File: config.mk
export PLATFORM = asap7
export DESIGN_NAME = jtag_tap_ctrl
export DESIGN_NICKNAME = d
export VERILOG_FILES = /design/src/rtl/jtag_tap_ctrl_pkg.sv /design/src/rtl/jtag_tap_fsm.sv /design/src/rtl/jtag_tap_ctrl.sv
export SDC_FILE = /design/constraint.sdc
export NUM_CORES = 1
export LEC_CHECK = 0
export ABC_AREA = 1
export BUFFER_PORTS_ARGS = -buffer_cell BUFx4_ASAP7_75t_R
export CORE_ASPECT_RATIO = 0.9
export CORE_MARGIN = 1.2
export CORE_UTILIZATION = 35
export CORNER = BC
export CTS_CLUSTER_DIAMETER = 10
export DETAILED_ROUTE_END_ITERATION = 12
export PLACE_DENSITY = 0.52
export REMOVE_ABC_BUFFERS = 1
export SLEW_MARGIN = 20
export SYNTH_ARGS = -nofsm -noshare
export SYNTH_HDL_FRONTEND = slang
export SYNTH_SLANG_ARGS = --single-unit
File: constraint.sdc
# times in ps, capacitances in fF
create_clock -name tck_i -period 200 [get_ports tck_i]
set_input_delay 20 -clock tck_i [delete_from_list [all_inputs] [get_ports tck_i]]
set_output_delay 20 -clock tck_i [all_outputs]
set_load 10 [all_outputs]
File: src/rtl/jtag_tap_ctrl_pkg.sv
// jtag_tap_ctrl_pkg
// Shared types and constants for the JTAG TAP controller.
//   tap_state_t : the 16 IEEE 1149.1 TAP controller states
//   IR_*        : instruction codes. They are held 32 bits wide so that
//                 users can cast them to any IR_WIDTH. IR_BYPASS is all
//                 ones, so it truncates to all ones at every width.
package jtag_tap_ctrl_pkg;

  typedef enum logic [3:0] {
    TLR,
    RTI,
    SEL_DR,
    CAP_DR,
    SH_DR,
    EX1_DR,
    PAU_DR,
    EX2_DR,
    UPD_DR,
    SEL_IR,
    CAP_IR,
    SH_IR,
    EX1_IR,
    PAU_IR,
    EX2_IR,
    UPD_IR
  } tap_state_t;

  localparam logic [31:0] IR_EXTEST = 32'h0000_0000;
  localparam logic [31:0] IR_SAMPLE = 32'h0000_0001;
  localparam logic [31:0] IR_IDCODE = 32'h0000_0002;
  localparam logic [31:0] IR_BYPASS = 32'hFFFF_FFFF;

endpackage

File: src/rtl/jtag_tap_fsm.sv
// jtag_tap_fsm
// The 16-state IEEE 1149.1 TAP state machine.
// Ports:
//   tck_i   : TAP clock. State advances on posedge.
//   trst_ni : synchronous active-low reset, which forces TLR.
//   tms_i   : test mode select, which steers the state graph.
//   state_o : current TAP state.
module jtag_tap_fsm
  import jtag_tap_ctrl_pkg::*;
(
  input  logic       tck_i,
  input  logic       trst_ni,
  input  logic       tms_i,
  output tap_state_t state_o
);

  tap_state_t state_q;
  tap_state_t state_d;

  always_ff @(posedge tck_i) begin
    if (!trst_ni) state_q <= TLR;
    else          state_q <= state_d;
  end

  always_comb begin
    state_d = state_q;
    case (state_q)
      TLR:     state_d = tms_i ? TLR    : RTI;
      RTI:     state_d = tms_i ? SEL_DR : RTI;
      SEL_DR:  state_d = tms_i ? SEL_IR : CAP_DR;
      CAP_DR:  state_d = tms_i ? EX1_DR : SH_DR;
      SH_DR:   state_d = tms_i ? EX1_DR : SH_DR;
      EX1_DR:  state_d = tms_i ? UPD_DR : PAU_DR;
      PAU_DR:  state_d = tms_i ? EX2_DR : PAU_DR;
      EX2_DR:  state_d = tms_i ? UPD_DR : SH_DR;
      UPD_DR:  state_d = tms_i ? SEL_DR : RTI;
      SEL_IR:  state_d = tms_i ? TLR    : CAP_IR;
      CAP_IR:  state_d = tms_i ? EX1_IR : SH_IR;
      SH_IR:   state_d = tms_i ? EX1_IR : SH_IR;
      EX1_IR:  state_d = tms_i ? UPD_IR : PAU_IR;
      PAU_IR:  state_d = tms_i ? EX2_IR : PAU_IR;
      EX2_IR:  state_d = tms_i ? UPD_IR : SH_IR;
      UPD_IR:  state_d = tms_i ? SEL_DR : RTI;
      default: state_d = TLR;
    endcase
  end

  assign state_o = state_q;

endmodule

File: src/rtl/jtag_tap_ctrl.sv
// jtag_tap_ctrl
// IEEE 1149.1 TAP controller that drives a boundary-scan register (BSR) chain.
// It contains the TAP FSM (jtag_tap_fsm), the instruction register, the
// bypass register, the optional IDCODE register and the TDO mux.
//
// Optional feature macro: JTAG_IDCODE_EN
//   defined   : a 32-bit IDCODE register exists, and IDCODE is the reset
//               instruction.
//   undefined : there is no IDCODE register, IDCODE decodes as BYPASS, and
//               BYPASS is the reset instruction.
//
// Parameters:
//   IR_WIDTH   : instruction register width (>= 2)
//   IDCODE_VAL : device ID (LSB = 1). Only used with JTAG_IDCODE_EN.
// Ports:
//   tck_i, trst_ni   : TAP clock, synchronous active-low reset
//   tms_i, tdi_i     : TAP mode select and serial data in
//   tdo_o, tdo_en_o  : serial data out, and its enable (Shift-DR/IR only)
//   bsr_ser_i/_o     : serial return from the last BSR cell / feed to the first
//   dr_shift_o       : BSR shift (1) or parallel capture (0)
//   dr_clock_o       : BSR master-FF enable
//   dr_upd_o         : BSR slave-FF enable
//   mode_o           : BSR drives the pins (EXTEST)
//   ir_o             : active instruction
//   tap_rst_o        : high in Test-Logic-Reset
module jtag_tap_ctrl
  import jtag_tap_ctrl_pkg::*;
#(
  parameter int          IR_WIDTH   = 4,
  parameter logic [31:0] IDCODE_VAL = 32'h1000_0001
) (
  input  logic                tck_i,
  input  logic                trst_ni,
  input  logic                tms_i,
  input  logic                tdi_i,
  output logic                tdo_o,
  output logic                tdo_en_o,
  input  logic                bsr_ser_i,
  output logic                bsr_ser_o,
  output logic                dr_shift_o,
  output logic                dr_clock_o,
  output logic                dr_upd_o,
  output logic                mode_o,
  output logic [IR_WIDTH-1:0] ir_o,
  output logic                tap_rst_o
);

  localparam logic [IR_WIDTH-1:0] IR_EXT_C = IR_WIDTH'(IR_EXTEST);
  localparam logic [IR_WIDTH-1:0] IR_SMP_C = IR_WIDTH'(IR_SAMPLE);
  localparam logic [IR_WIDTH-1:0] IR_CAP_C = IR_WIDTH'(2'b01);
`ifdef JTAG_IDCODE_EN
  localparam logic [IR_WIDTH-1:0] IR_ID_C  = IR_WIDTH'(IR_IDCODE);
  localparam logic [IR_WIDTH-1:0] IR_RST_C = IR_ID_C;
`else
  localparam logic [IR_WIDTH-1:0] IR_RST_C = IR_WIDTH'(IR_BYPASS);
`endif

  tap_state_t          state;
  logic [IR_WIDTH-1:0] ir_q;
  logic [IR_WIDTH-1:0] ir_sr;
  logic                bypass;
  logic                sel_bsr;
  logic                sel_id;
  logic                sel_byp;

  jtag_tap_fsm u_fsm (
    .tck_i   (tck_i),
    .trst_ni (trst_ni),
    .tms_i   (tms_i),
    .state_o (state)
  );

  // Instruction decode. Every code that is not recognised falls through to bypass.
  always_comb begin
    sel_bsr = (ir_q == IR_EXT_C) || (ir_q == IR_SMP_C);
`ifdef JTAG_IDCODE_EN
    sel_id  = (ir_q == IR_ID_C);
`else
    sel_id  = 1'b0;
`endif
    sel_byp = !sel_bsr && !sel_id;
  end

  // IR and bypass registers. ir_q changes only in TLR or UPD_IR, so the
  // instruction (and mode_o) stays stable across any DR scan.
  always_ff @(posedge tck_i) begin
    if (!trst_ni) begin
      ir_q   <= IR_RST_C;
      ir_sr  <= '0;
      bypass <= 1'b0;
    end else begin
      case (state)
        TLR:     ir_q   <= IR_RST_C;
        CAP_IR:  ir_sr  <= IR_CAP_C;
        SH_IR:   ir_sr  <= {tdi_i, ir_sr[IR_WIDTH-1:1]};
        UPD_IR:  ir_q   <= ir_sr;
        CAP_DR:  bypass <= 1'b0;
        SH_DR:   if (sel_byp) bypass <= tdi_i;
        default: ;
      endcase
    end
  end

`ifdef JTAG_IDCODE_EN
  logic [31:0] id_sr;

  // The IDCODE register is a data register. It is loaded on every capture,
  // so it needs no reset.
  always_ff @(posedge tck_i) begin
    if (sel_id && state == CAP_DR)     id_sr <= IDCODE_VAL;
    else if (sel_id && state == SH_DR) id_sr <= {tdi_i, id_sr[31:1]};
  end
`else
  logic unused_idcode;
  assign unused_idcode = ^IDCODE_VAL;
`endif

  // TDO mux. The output is driven only in the two shift states.
  always_comb begin
    tdo_o    = 1'b0;
    tdo_en_o = 1'b0;
    case (state)
      SH_IR: begin
        tdo_en_o = 1'b1;
        tdo_o    = ir_sr[0];
      end
      SH_DR: begin
        tdo_en_o = 1'b1;
        if (sel_bsr)      tdo_o = bsr_ser_i;
`ifdef JTAG_IDCODE_EN
        else if (sel_id)  tdo_o = id_sr[0];
`endif
        else              tdo_o = bypass;
      end
      default: ;
    endcase
  end

  // BSR strobes are qualified by the instruction. Under BYPASS/IDCODE the
  // chain is not touched, so its update latches keep their pin values.
  assign dr_clock_o = sel_bsr && (state == CAP_DR || state == SH_DR);
  assign dr_shift_o = sel_bsr && (state == SH_DR);
  assign dr_upd_o   = sel_bsr && (state == UPD_DR);
  assign mode_o     = (ir_q == IR_EXT_C);
  assign bsr_ser_o  = tdi_i;
  assign ir_o       = ir_q;
  assign tap_rst_o  = (state == TLR);

endmodule

==> results of run 1 <==
[per-stage QoR]
step / utilization [%] / instance area (um^2)
global route: 47.8 / 19.2
detailed placement: 42.9 / 17.2
CTS: 46.0 / 18.4
floorplan: - / 14.0
finish: 47.8 / 19.2
global placement: 42.9 / 17.2
[worst max-delay path by stage]
| stage | to | cells after the start | slack [ps] |
|---|---|---|---|
| 6_report | dr_clock_o | 6 | 7 |
| 5_1_grt | tdo_o | 6 | 0.5 |
| 4_1_cts | tdo_en_o | 5 | 2 |
| 3_5_place_dp | u_fsm.state_o[0]$_SDFF_PN0_ | 7 | 18 |
| 3_3_place_gp | dr_clock_o | 6 | 20 |
| 2_1_floorplan | tdo_en_o | 4 | 13 |
[synth_stat cells (all sizes together)]
library cell  number
DFFHQN            13
NOR3               2
OA21               1
NAND2             21
NOR2              16
BUF                5
INV               21
AOI22              1
AND3              10
AO21               5
NAND3              1
AND2               7
OAI22              4
OR3                1
AOI21              8
AOI221             1
OAI21              8
[repair_timing]
item | 4_1_cts | 5_1_grt
pin swaps | 1 | 3
endpoints found under the setup margin | 3 | 3
setup buffers | 6 | 6
hold buffers | 0 | 0
gates resized for setup | 6 | 7
[layout make-up]
class	count	area share, %
Tap cell	44	6.69
Sequential cell	13	20.0
Clock buffer	4	2.36
Multi-Input combinational cell	86	48.4
Timing Repair Buffer	31	16.9
Inverter	21	5.63
[kinds of logic (layout without fill, tap and decap cells)]
kind of cell,after synthesis,after routing,share of synthesized area (%)
AOI/OAI and AO/OA,28,28,23.0
buffers and inverters,26,56,10.9
DFF,13,13,26.1
and+or+nand+nor,58,58,40.0
[power groups by stage]
stage	registers [mW]	clock network (mW)	logic, mW
3_3_place_gp	0.114	0	0.0939
4_1_cts	0.109	0.0901	0.106
5_1_grt	0.109	0.0935	0.113
3_5_place_dp	0.114	0	0.0937
2_1_floorplan	0.115	0	0.0734
6_report	0.109	0.0891	0.109
[layer usage]
metal / track usage [%] / up-vias / part of all wire (%)
M3: 8.06 / 51 / 44
M7: 0 / - / 0
M1: - / 457 / -
M6: 0 / 0 / 0
M2: 10.6 / 592 / 44
M5: 2.16 / 0 / 5.1
M4: 1.54 / 16 / 7.3
[sequential cells by signal, summed over array words and instances, names as in the netlist]
register / cells
bypass: 1
u_fsm.state_o: 4
ir_sr: 4
ir_o: 4
[critical path: cells and delay by family, from the launching register on]
| kind | cells | cell delay [ps] |
|---|---|---|
| buffers and inverters | 2 | 29 |
| DFF | 1 | 59 |
| and+or+nand+nor | 4 | 51 |
==> summary by stage, run 1 <==
Final layout
The area growth from synthesis to layout is 31.8%. After filler insertion, the fill cell instance count of the layout stands at between 200 and 250. After the last flow step, the layout net total stands at 161.

Leaving out fill and tap cells, the most frequent cell in the layout is NAND2x1_ASAP7_75t_R. After the flow finishes, the layout carries non-filler instances totaling 199. The area occupied by multi-input gates is 9.29 um^2.

In the final layout, the share of cells above drive strength 1 is 41.3%. In the final layout, flip-flops and latches occupy 3.83 um^2. The repair_antennas step left the layout with diodes totalling 0. The top cell types in the final layout, fill and taps aside, are 16 x NAND2x1_ASAP7_75t_R, 14 x INVx1_ASAP7_75t_R, 12 x BUFx4_ASAP7_75t_R, 12 x BUFx3_ASAP7_75t_R, 11 x NOR2x1_ASAP7_75t_R.

Power and ir drop
In this run switching power makes up 35.8% of total power. The clock network fraction of total power is 29.1%. The sequential cell fraction of total power is 35.5%.

For this design the total switching power over the nets is 0.110 mW. The power per unit of standard cell area is 16,000 nW/um^2. The internal cell power is 0.197 mW. The sum of internal, switching and leakage power is 0.307 mW. Combinational logic is responsible for 35.5% of the overall power.

The worst-case IR drop observed on VDD is just under 5 mV. The analysis attributes to cell leakage a power of 14.0 nW.

Placed design
The count of input and output buffers is 16. Counting tap cells, the placed design contains a total of 183 instances. The final weighted congestion of routability-driven global placement is 0.492. The final HPWL from detailed placement is approximately 210 um. Timing analysis after detailed placement gives a worst setup slack of about 18 ps.

Drt
The number of nets still failing antenna checks after routing is 0. The number of iterations in the first detailed-routing pass is 3. The detailed-route wire length per cell is 1.37 um.

The routed design uses 120 um of M3 wire. The number of violations reported at the end of detailed-routing iteration 0 is 7. The total wire length after detailed routing is 273 um. The M2 layer wirelength in the final routing is 119 um. The post-detailed-route DRC marker count is 0. The total length of routed M4 wires is 20 um. The detail-routed via count per cell is 5.61. The detailed router placed 1,116 vias in this run.

Die
The floorplan step defined a die boundary enclosing 78.3 um^2. The total area inside the core boundary comes to 40.1 um^2. The count of standard-cell rows is 22.

For this configuration, the core starts out at a cell density of a little over a third. The overall die width is around 9.2 um. Pin placement for this block handled 17 I/O pins. The die outline height is about 8.5 um.

Timing
The final hold violation count is 0. The final worst hold slack is 3.61 ps. The number of endpoints failing setup at the final stage is 0.

After routing, the total negative slack on setup checks comes to 0 ps. Derived from the worst setup path, the maximum achievable clock frequency is between 5000 and 6000 MHz. The post-route clock skew is 2.23 ps. The relative max-transition margin is 86.0%. The number of pins exceeding their max-slew limit in the final report is 0.

The clock period minus final worst setup slack is 193 ps. Setup repair after global routing left no endpoint under its margin. The transition time of the tightest slew-check pin is 44.9 ps. The final worst slack is 6.57 ps. The fraction of the cycle the final worst path needs is around 97%.

Synth
Synthesis instantiated 25 different standard cells from the library. The cell type contributing the most total cell area after synthesis is DFFHQNx1_ASAP7_75t_R. The proportion of netlist area held by the largest area contributor is 26.1%.

In the synthesized netlist, the number of instances is 125. The register area share after synthesis is 26.1%. Sorting the synthesized cells by area gives the leading types as DFFHQNx1_ASAP7_75t_R 26%, NAND2x1_ASAP7_75t_R 10%, NOR2x1_ASAP7_75t_R 7.2%. For this run, the number of Yosys warnings is 1. The synthesized area per cell is 0.116 um^2. The synthesis-stage register bit count is 13. The synthesized netlist occupies a cell area of between 10 and 15 um^2.

Flow run
Max-cap violations in this run came to 0.

Setup path
The kind of critical path is flip-flop to primary output. The signal on the critical path passes through INVx3 > NOR2x2 > NAND2x2 > AND2x4 > NOR2x2 > BUFx6f. In this design, the stage delay of the slowest critical-path cell is 59 ps.

The endpoint of the most critical register-to-register path is u_fsm.state_o[2]$_SDFF_PN0_. The number of cells on the worst reg-to-reg path is 8. The maximum fanout along the worst path is 6. The data required time at the worst endpoint is 180 ps. The start point of the critical path is u_fsm.state_o[3]$_SDFF_PN0_. The arrival time at the worst endpoint is 173 ps. The startpoint identified for the worst register-to-register timing path is u_fsm.state_o[1]$_SDFF_PN0_. In this run the register-to-register setup slack is 28 ps. On the critical path, the stage with the largest delay is an instance of DFFHQNx2_ASAP7_75t_R. The cell repeated most along the worst path is NOR2x2_ASAP7_75t_R. The kind of end point of the critical path is a primary output.

The critical path launch point type is a flip-flop.

CTS
The number of sinks handled by clock tree synthesis is 13. TritonCTS built the clock tree. For the worst-skew pair, the clock arrives at the later sink with an insertion delay of 32 ps. The clock-pin slew reported for the worst setup and hold paths after clock tree synthesis is 20 ps. The H-tree depth is 1. The number of clock buffers added by TritonCTS is 3. The maximum buffer depth of the clock tree is 2. The cell sitting at the root of the clock tree is a BUFx2_ASAP7_75t_R.

Min path
The path category of the worst min-delay check is input pin to flip-flop. The launch instance of the worst min-delay path is trst_ni. The hold path endpoint is ir_o[3]$_SDFFE_PN1P_. The worst hold path passes through 2 cells.

Global route
The via count of the first global-routing pass came to 1,042. For this run, the total global-route usage over all layers was measured as 4.57%. For this run the aggregate overflow at the end of global routing stands at 0.

Entering global routing, the biggest net connects 11 pins. The first global-routing pass estimated 458 um of wire.

Outcome
The run finished with clean final reports.
No activity file was read; power rests on OpenSTA's default activity.
==> run 2, diff against run 1 <==
- CORE_UTILIZATION: 35 -> 50
- PLACE_DENSITY: 0.52 -> 0.77
==> run 2 against run 1 <==
Compared with the run above: non-clock buffer count decreased by 1; sequential share of layout area grew 0.69 points; total power shrank 9.3%; final area fell by 3.3%; sequential power is essentially flat; cell count decreased by 4.5%; critical path depth unchanged; clock power is 32% lower.
==> summary by stage, run 2 (same netlist as run 1, synthesis figures left out) <==
Outcome
The flow ran to the end, and the final reports show no timing, DRC or antenna violations.

Drt
The detail-routed via count per cell is 5.86. For this run, design rule violations remaining after detail routing come to 0. The number of iterations in the first detailed-routing pass is 2. Summed over all layers, the routed wires come to 274 um. The vias after detailed routing is 1,113. The detailed-route wire length per cell is 1.44 um. The first routing iteration left 19 violations. The detail route stage leaves a number of antenna-violating nets equal to 0.

CTS
TritonCTS built the clock tree. The number of buffers added by the clock tree synthesis step is 3. The clock-pin slew reported for the worst setup and hold paths after clock tree synthesis is 19 ps.

The buffer type at the clock tree root is BUFx2_ASAP7_75t_R. For this design, the CTS-stage hold fixing added 0 buffers. At the later pin of the worst-skew pair, clock insertion delay measures 31 ps. The H-tree depth is 1. The maximum buffer depth of the clock tree is 2. CTS saw 13 sinks.

Timing
At the pin with the least slew margin, the transition time is 45.4 ps. The relative max-transition margin is ~86%. The routed design could run at a clock period as short as 196 ps.

For this run, the top clock speed supported by timing is 5100 MHz. Setup repair after global routing could not meet its margin everywhere. The number of pins exceeding their max-slew limit in the final report was 0. The fraction of the cycle the final worst path needs is 98.1%. Setup violations remaining at the end of the flow were counted as 0. The post-route clock skew is between 1.5 and 2 ps. The setup TNS after final layout is 0 ps.

The final hold violation count is 0.

Setup path
The longest individual stage delay on the worst path is about 60 ps. The kind of end point of the critical path is a primary output. Setup slack on the worst reg-to-reg path comes out at 27 ps. The count of cells along the worst register-to-register path is 7. The critical path buffer and inverter count is 2. The endpoint of the most critical register-to-register path is u_fsm.state_o[2]$_SDFF_PN0_. The critical path launch point type is a flip-flop. The kind of critical path is flip-flop to primary output.

The signal on the critical path passes through INVx3 > NOR2x2 > NAND2x2 > AND2x4 > NOR2x1 > BUFx6f. The kind of cell with the highest combined delay along the critical path is flip-flops. The data required time at the worst endpoint is 180 ps. The largest individual stage delay along the critical path comes from the cell DFFHQNx2_ASAP7_75t_R. The maximum fanout along the worst path is 6.

Data arrives at the worst endpoint at 176 ps. The worst reg2reg path startpoint is u_fsm.state_o[3]$_SDFF_PN0_. The critical path runs through a total of 6 cells.

Final layout
Cells with a size suffix above 1 make up 40.3% of the layout. The number of nets in the layout is 160. The count of inserted antenna diode cells is 0. Leaving out fill and tap cells, the most frequent cell in the layout is NAND2x1_ASAP7_75t_R.

The number of non-filler instances in the completed layout is 190. In the layout the commonest cells are 16 x NAND2x1_ASAP7_75t_R, 15 x BUFx4_ASAP7_75t_R, 14 x INVx1_ASAP7_75t_R. Relative to the synthesized area, the layout overhead comes to 27.4%.

Placed design
The number of placed instances, taps included, is about 180. The final HPWL from detailed placement is 210 um. The count of buffers added on input and output ports is 16. At the end of routability-driven placement, the weighted congestion stood at roughly 0.49.

Min path
The path category of the worst min-delay check is input pin to flip-flop. The launch instance of the worst min-delay path is trst_ni. The worst hold path terminates at ir_o[3]$_SDFFE_PN1P_. The worst hold path was traced through 2 stages.

Die
The initial utilization of the core area, before any placement, comes to a little over half. The full die area is 60.8 um^2. Measured along the x axis, the die boundary spans just over 8 um. Row generation in the floorplan step produced 18 rows. The total I/O pin count is 17. The core area is 27.3 um^2.

Measured along the y axis, the die boundary spans roughly 7.5 um.

Power and ir drop
In this run, flip-flops and latches consume between 30% and 40% of the power. In this run the static leakage power is 13.4 nW. The power per unit of standard cell area is 15,000 nW/um^2.

The maximum VDD drop is approximately 5.5 mV. The clock network fraction of total power is 21.7%. The combinational power share is 39.4%. In this run the power spent charging and discharging nets is 0.108 mW.

Cell internal power was estimated by the tool at between 0.15 and 0.2 mW. The switching share of power is 38.8%.

Global route
The total congestion overflow after global routing is 0. The first-pass GRT wire length is 451 um. The via count of the first global-routing pass was 1,022. The total global-route track usage is around 5.5%. Entering global routing, the biggest net connects 11 pins.

Flow run
The number of maximum-capacitance violations is 0.
-- run 2: cell types whose count changed in the layout (fill, tap and decap cells not counted) --
cell / delta
BUFx12_ASAP7_75t_R: -1
BUFx3_ASAP7_75t_R: -1
BUFx2_ASAP7_75t_R: +1
BUFx6f_ASAP7_75t_R: -2
NOR2x2_ASAP7_75t_R: -1
BUFx4f_ASAP7_75t_R: -1
BUFx4_ASAP7_75t_R: +3
NOR2x1_ASAP7_75t_R: +1
-- run 2: cell type report --
cell class	count	area [um^2]
clock buffers	4	0.292
fillers	151	8.76
flip-flops and latches	13	3.83
multi-input cells	86	9.23
repair buffers	30	3.05
well taps	36	1.05
inverters	21	1.08
-- run 2: routing by layer --
layer | part of all wire (%) | vias up | routed length, um | track usage (%)
M7 | 0 | - | 0 | 0
M3 | 46 | 56 | 127 | 10.1
M6 | 0 | 0 | 0 | 0
M4 | 8.4 | 9 | 23 | 1.79
M5 | 2.9 | 0 | 8 | 1.86
M1 | - | 455 | - | -
M2 | 42 | 593 | 114 | 13.1
-- run 2: metrics by stage --
stage | hold slack (ps) | power, mW | area (um^2) | utilization (%) | setup WS [ps]
2_1_floorplan | 14.6 | 0.188 | 14.0 | - | 12.6
3_3_place_gp | 39.0 | 0.206 | 17.0 | 62.2 | 19.1
3_5_place_dp | 39.4 | 0.207 | 17.0 | 62.2 | 14.8
4_1_cts | 4.55 | 0.271 | 18.1 | 66.3 | 2.05
5_1_grt | 3.06 | 0.285 | 18.5 | 67.9 | -1.39
6_report | 4.19 | 0.278 | 18.5 | 67.9 | 3.86
-- run 2: power by group through the flow --
| stage | logic [mW] | clock network [mW] | registers (mW) |
|---|---|---|---|
| final | 0.110 | 0.0602 | 0.108 |
| after global routing | 0.114 | 0.0632 | 0.108 |
| after floorplan | 0.0734 | 0 | 0.115 |
| after detailed placement | 0.0927 | 0 | 0.114 |
| after global placement | 0.0922 | 0 | 0.114 |
| after CTS | 0.102 | 0.0596 | 0.109 |
-- run 2: what timing repair did --
action / CTS / global route
resized for setup: 6 / 1
pin swaps: 1 / 1
setup buffers: 7 / 4
endpoints found under the setup margin: 4 / 3
-- run 2: worst max path at each step --
stage | endpoint | start | slack [ps]
floorplan | tdo_en_o | u_fsm.state_o[2]$_SDFF_PN0_ | 13
global placement | dr_clock_o | u_fsm.state_o[3]$_SDFF_PN0_ | 19
detailed placement | dr_clock_o | u_fsm.state_o[3]$_SDFF_PN0_ | 15
CTS | dr_clock_o | u_fsm.state_o[0]$_SDFF_PN0_ | 2
global route | dr_clock_o | u_fsm.state_o[3]$_SDFF_PN0_ | -1
finish | dr_clock_o | u_fsm.state_o[3]$_SDFF_PN0_ | 4
-- run 2: worst register-to-register path, delay by kind of cell, from the launching register on --
family	cells	stage delay, ps
flip-flops	1	59
buffers and inverters	2	43
AND/OR/NAND/NOR	3	42
AO/OA/AOI/OAI	2	22
==> run 3, diff against run 2 <==
- clock period: 200 -> 230 ps (I/O delays scaled with it)
==> run 3 against run 2 <==
Compared with the run above: wire length fell by 6.2%; sequential power fell by 11%; sequential share of layout area rose by 1.4 points; flip-flop and latch count did not move; register-to-register slack improved by 32 ps; critical endpoint is now tdo_o; setup slack improved by 4.3 ps.
==> summary by stage, run 3 (same netlist as run 1, synthesis figures left out) <==
Setup path
The count of cells along the worst register-to-register path is 7. Across all register-to-register paths, the minimum setup slack is between 50 and 60 ps. In this run the critical register-to-register path is launched from u_fsm.state_o[1]$_SDFF_PN0_. STA classifies the critical path endpoint as a primary output.

The endpoint of the most critical register-to-register path is u_fsm.state_o[2]$_SDFF_PN0_. For the worst setup path, the data required time is approximately 210 ps. The arrival time at the worst endpoint is around 200 ps. By startpoint and endpoint, the worst setup path is classified as flip-flop to primary output. Of all nets on the critical path, the largest fanout is 7. The worst setup path is launched from a flip-flop.

Min path
The path category of the worst min-delay check is input pin to flip-flop. The launch instance of the worst min-delay path is trst_ni. The hold path endpoint is ir_o[3]$_SDFFE_PN1P_. Counting instances, the worst hold path has a depth of 2.

CTS
Clock tree synthesis selected as its root buffer the cell BUFx2_ASAP7_75t_R. The TritonCTS clock tree is done. No sink is reached through more buffers than the 2 on the longest clock path. In this run the post-CTS setup repair buffer count came out at 0. The clock insertion delay at the later pin of the skew report is around 32 ps.

The clock-pin slew reported for the worst setup and hold paths after clock tree synthesis is 20 ps. In this run the number of H-tree levels came out at 1. The number of buffers added by the clock tree synthesis step is 3. The tree built by TritonCTS fans out to 13 sinks.

The number of buffers inserted by hold repair at cts is 0.

Final layout
The net count of the finished layout is 147. The finished layout holds between 150 and 200 standard cells, fillers aside. From synthesis to final layout, the design area changed by 18.8%. The fraction of final layout cells sized beyond drive strength 1 is 33.3%.

The top cell types in the final layout, fill and taps aside, are 17 x NAND2x1_ASAP7_75t_R, 16 x BUFx4_ASAP7_75t_R, 14 x INVx1_ASAP7_75t_R. Leaving out fill and tap cells, the most frequent cell in the layout is NAND2x1_ASAP7_75t_R. The repair_antennas step left the layout with diodes totalling 0.

Placed design
The final HPWL from detailed placement is approximately 220 um. Counting tap cells, the placed design contains a total of 173 instances. The post-place setup slack is ~37 ps.

In this run the tool buffered the top-level ports with 16 buffer cells. The final weighted congestion of routability-driven global placement is 0.490.

Timing
The relative max-transition margin is 83.2%. The final hold violation count is 0. Setup slack on the critical path of the routed design comes to 8.15 ps. The post-route clock skew is 2.25 ps. Setup violations remaining at the end of the flow were counted as 0. The number of pins exceeding their max-slew limit in the final report is 0. The clock period minus final worst setup slack is 222 ps.

The fraction of the cycle the final worst path needs is ~96%. Derived from the worst setup path, the maximum achievable clock frequency is 4510 MHz. The transition time of the tightest slew-check pin is approximately 54 ps. Setup repair after global routing left no endpoint under its margin. The setup TNS after final layout is 0 ps.

Global route
The total global-route track usage is roughly 5.5%. The first-pass GRT wire length is roughly 430 um. Global routing used 10.4% of the available M3 tracks.

For this run, global-route usage on M4 was measured as 2.12%. Entering global routing, the biggest net connects 11 pins. The via count of the first global-routing pass is 964. The total overflow left after global routing is 0.

The M2 routing resource usage after global routing is 12.4%. The layer flagged by global routing as most heavily used is M2.

Drt
After detailed routing, the number of vias per cell comes to 5.92. The number of nets still failing antenna checks after routing is 0. The post-detailed-route DRC marker count is 0. In the final routing, the length of wire on M2 measures between 100 and 150 um.

Wires add up to ~260 um. Summed over all nets, wire length on M4 after detailed routing comes to 27 um. The number of violations reported at the end of detailed-routing iteration 0 is 53.

The detailed-route wire length per cell is 1.45 um. Before antenna repair, the detailed router went through 2 iterations. The routed wire length on M3 is 121 um. The final route contains 1,047 vias.

Die
The overall die width is 8.09 um. The total I/O pin count is 17. The floorplan step set the die height to 7.52 um. The effective utilization at floorplan is 53.3%.

In this run the core area contains 18 standard-cell rows. The die covers a little over 60 um^2. The core area is 27.3 um^2.

Power and ir drop
IR analysis of the VDD net gives a maximum drop of 6.95 mV. Dividing total power by cell area gives a power density of 14,800 nW/um^2. The standby leakage power is about 12 nW.

Flow run
The number of maximum-capacitance violations is 0.

Outcome
The run finished with clean final reports.
-- run 3: metal layers --
layer	vias to the layer above	share of wire, %
M2	548	39
M4	11	11
M5	0	3.1
M6	0	0
M1	429	-
M3	59	47
M7	-	0
-- run 3: worst max path at each step --
stage	end	cells past startpoint	slack [ps]	start
2_1_floorplan	tdo_en_o	4	40	u_fsm.state_o[2]$_SDFF_PN0_
3_3_place_gp	tdo_o	4	42	u_fsm.state_o[3]$_SDFF_PN0_
3_5_place_dp	tdo_o	5	37	u_fsm.state_o[2]$_SDFF_PN0_
4_1_cts	tdo_o	5	0.5	u_fsm.state_o[2]$_SDFF_PN0_
5_1_grt	tdo_o	5	1	u_fsm.state_o[2]$_SDFF_PN0_
6_report	tdo_o	5	8	u_fsm.state_o[2]$_SDFF_PN0_
-- run 3: cell type report --
type / instances / area (um^2)
Fill cell: 150 / 10.0
Multi-Input combinational cell: 86 / 9.17
Sequential cell: 13 / 3.82
Timing Repair Buffer: 17 / 1.72
Inverter: 21 / 1.08
Tap cell: 36 / 1.05
Clock buffer: 4 / 0.452
-- run 3: repair_timing --
item                                    4_1_cts  5_1_grt
gates resized for setup                       0        2
hold endpoints to repair                      0        0
endpoints found under the setup margin        0        3
-- run 3: critical path: stages, from the launching register on --
cell                  delay [ps]
DFFHQNx2_ASAP7_75t_R          60
INVx2_ASAP7_75t_R             15
NOR2x2_ASAP7_75t_R            17
NAND2x1_ASAP7_75t_R           33
OAI22x1_ASAP7_75t_R           12
BUFx4_ASAP7_75t_R             27
-- run 3: metrics by stage --
stage	util (%)	area [um^2]	hold WS, ps	total power [mW]
after floorplan	-	14.0	17.6	0.164
after global placement	61.6	16.8	41.7	0.180
after detailed placement	61.6	16.8	42.1	0.180
after CTS	63.2	17.3	5.35	0.256
after global routing	63.4	17.3	5.24	0.262
final	63.4	17.3	5.44	0.255
-- run 3: power by group --
part	internal [mW]	leakage [nW]	switching, mW
registers	0.0894	2.06	0.00723
clock network	0.0468	0.359	0.0315
logic	0.0257	9.10	0.0545
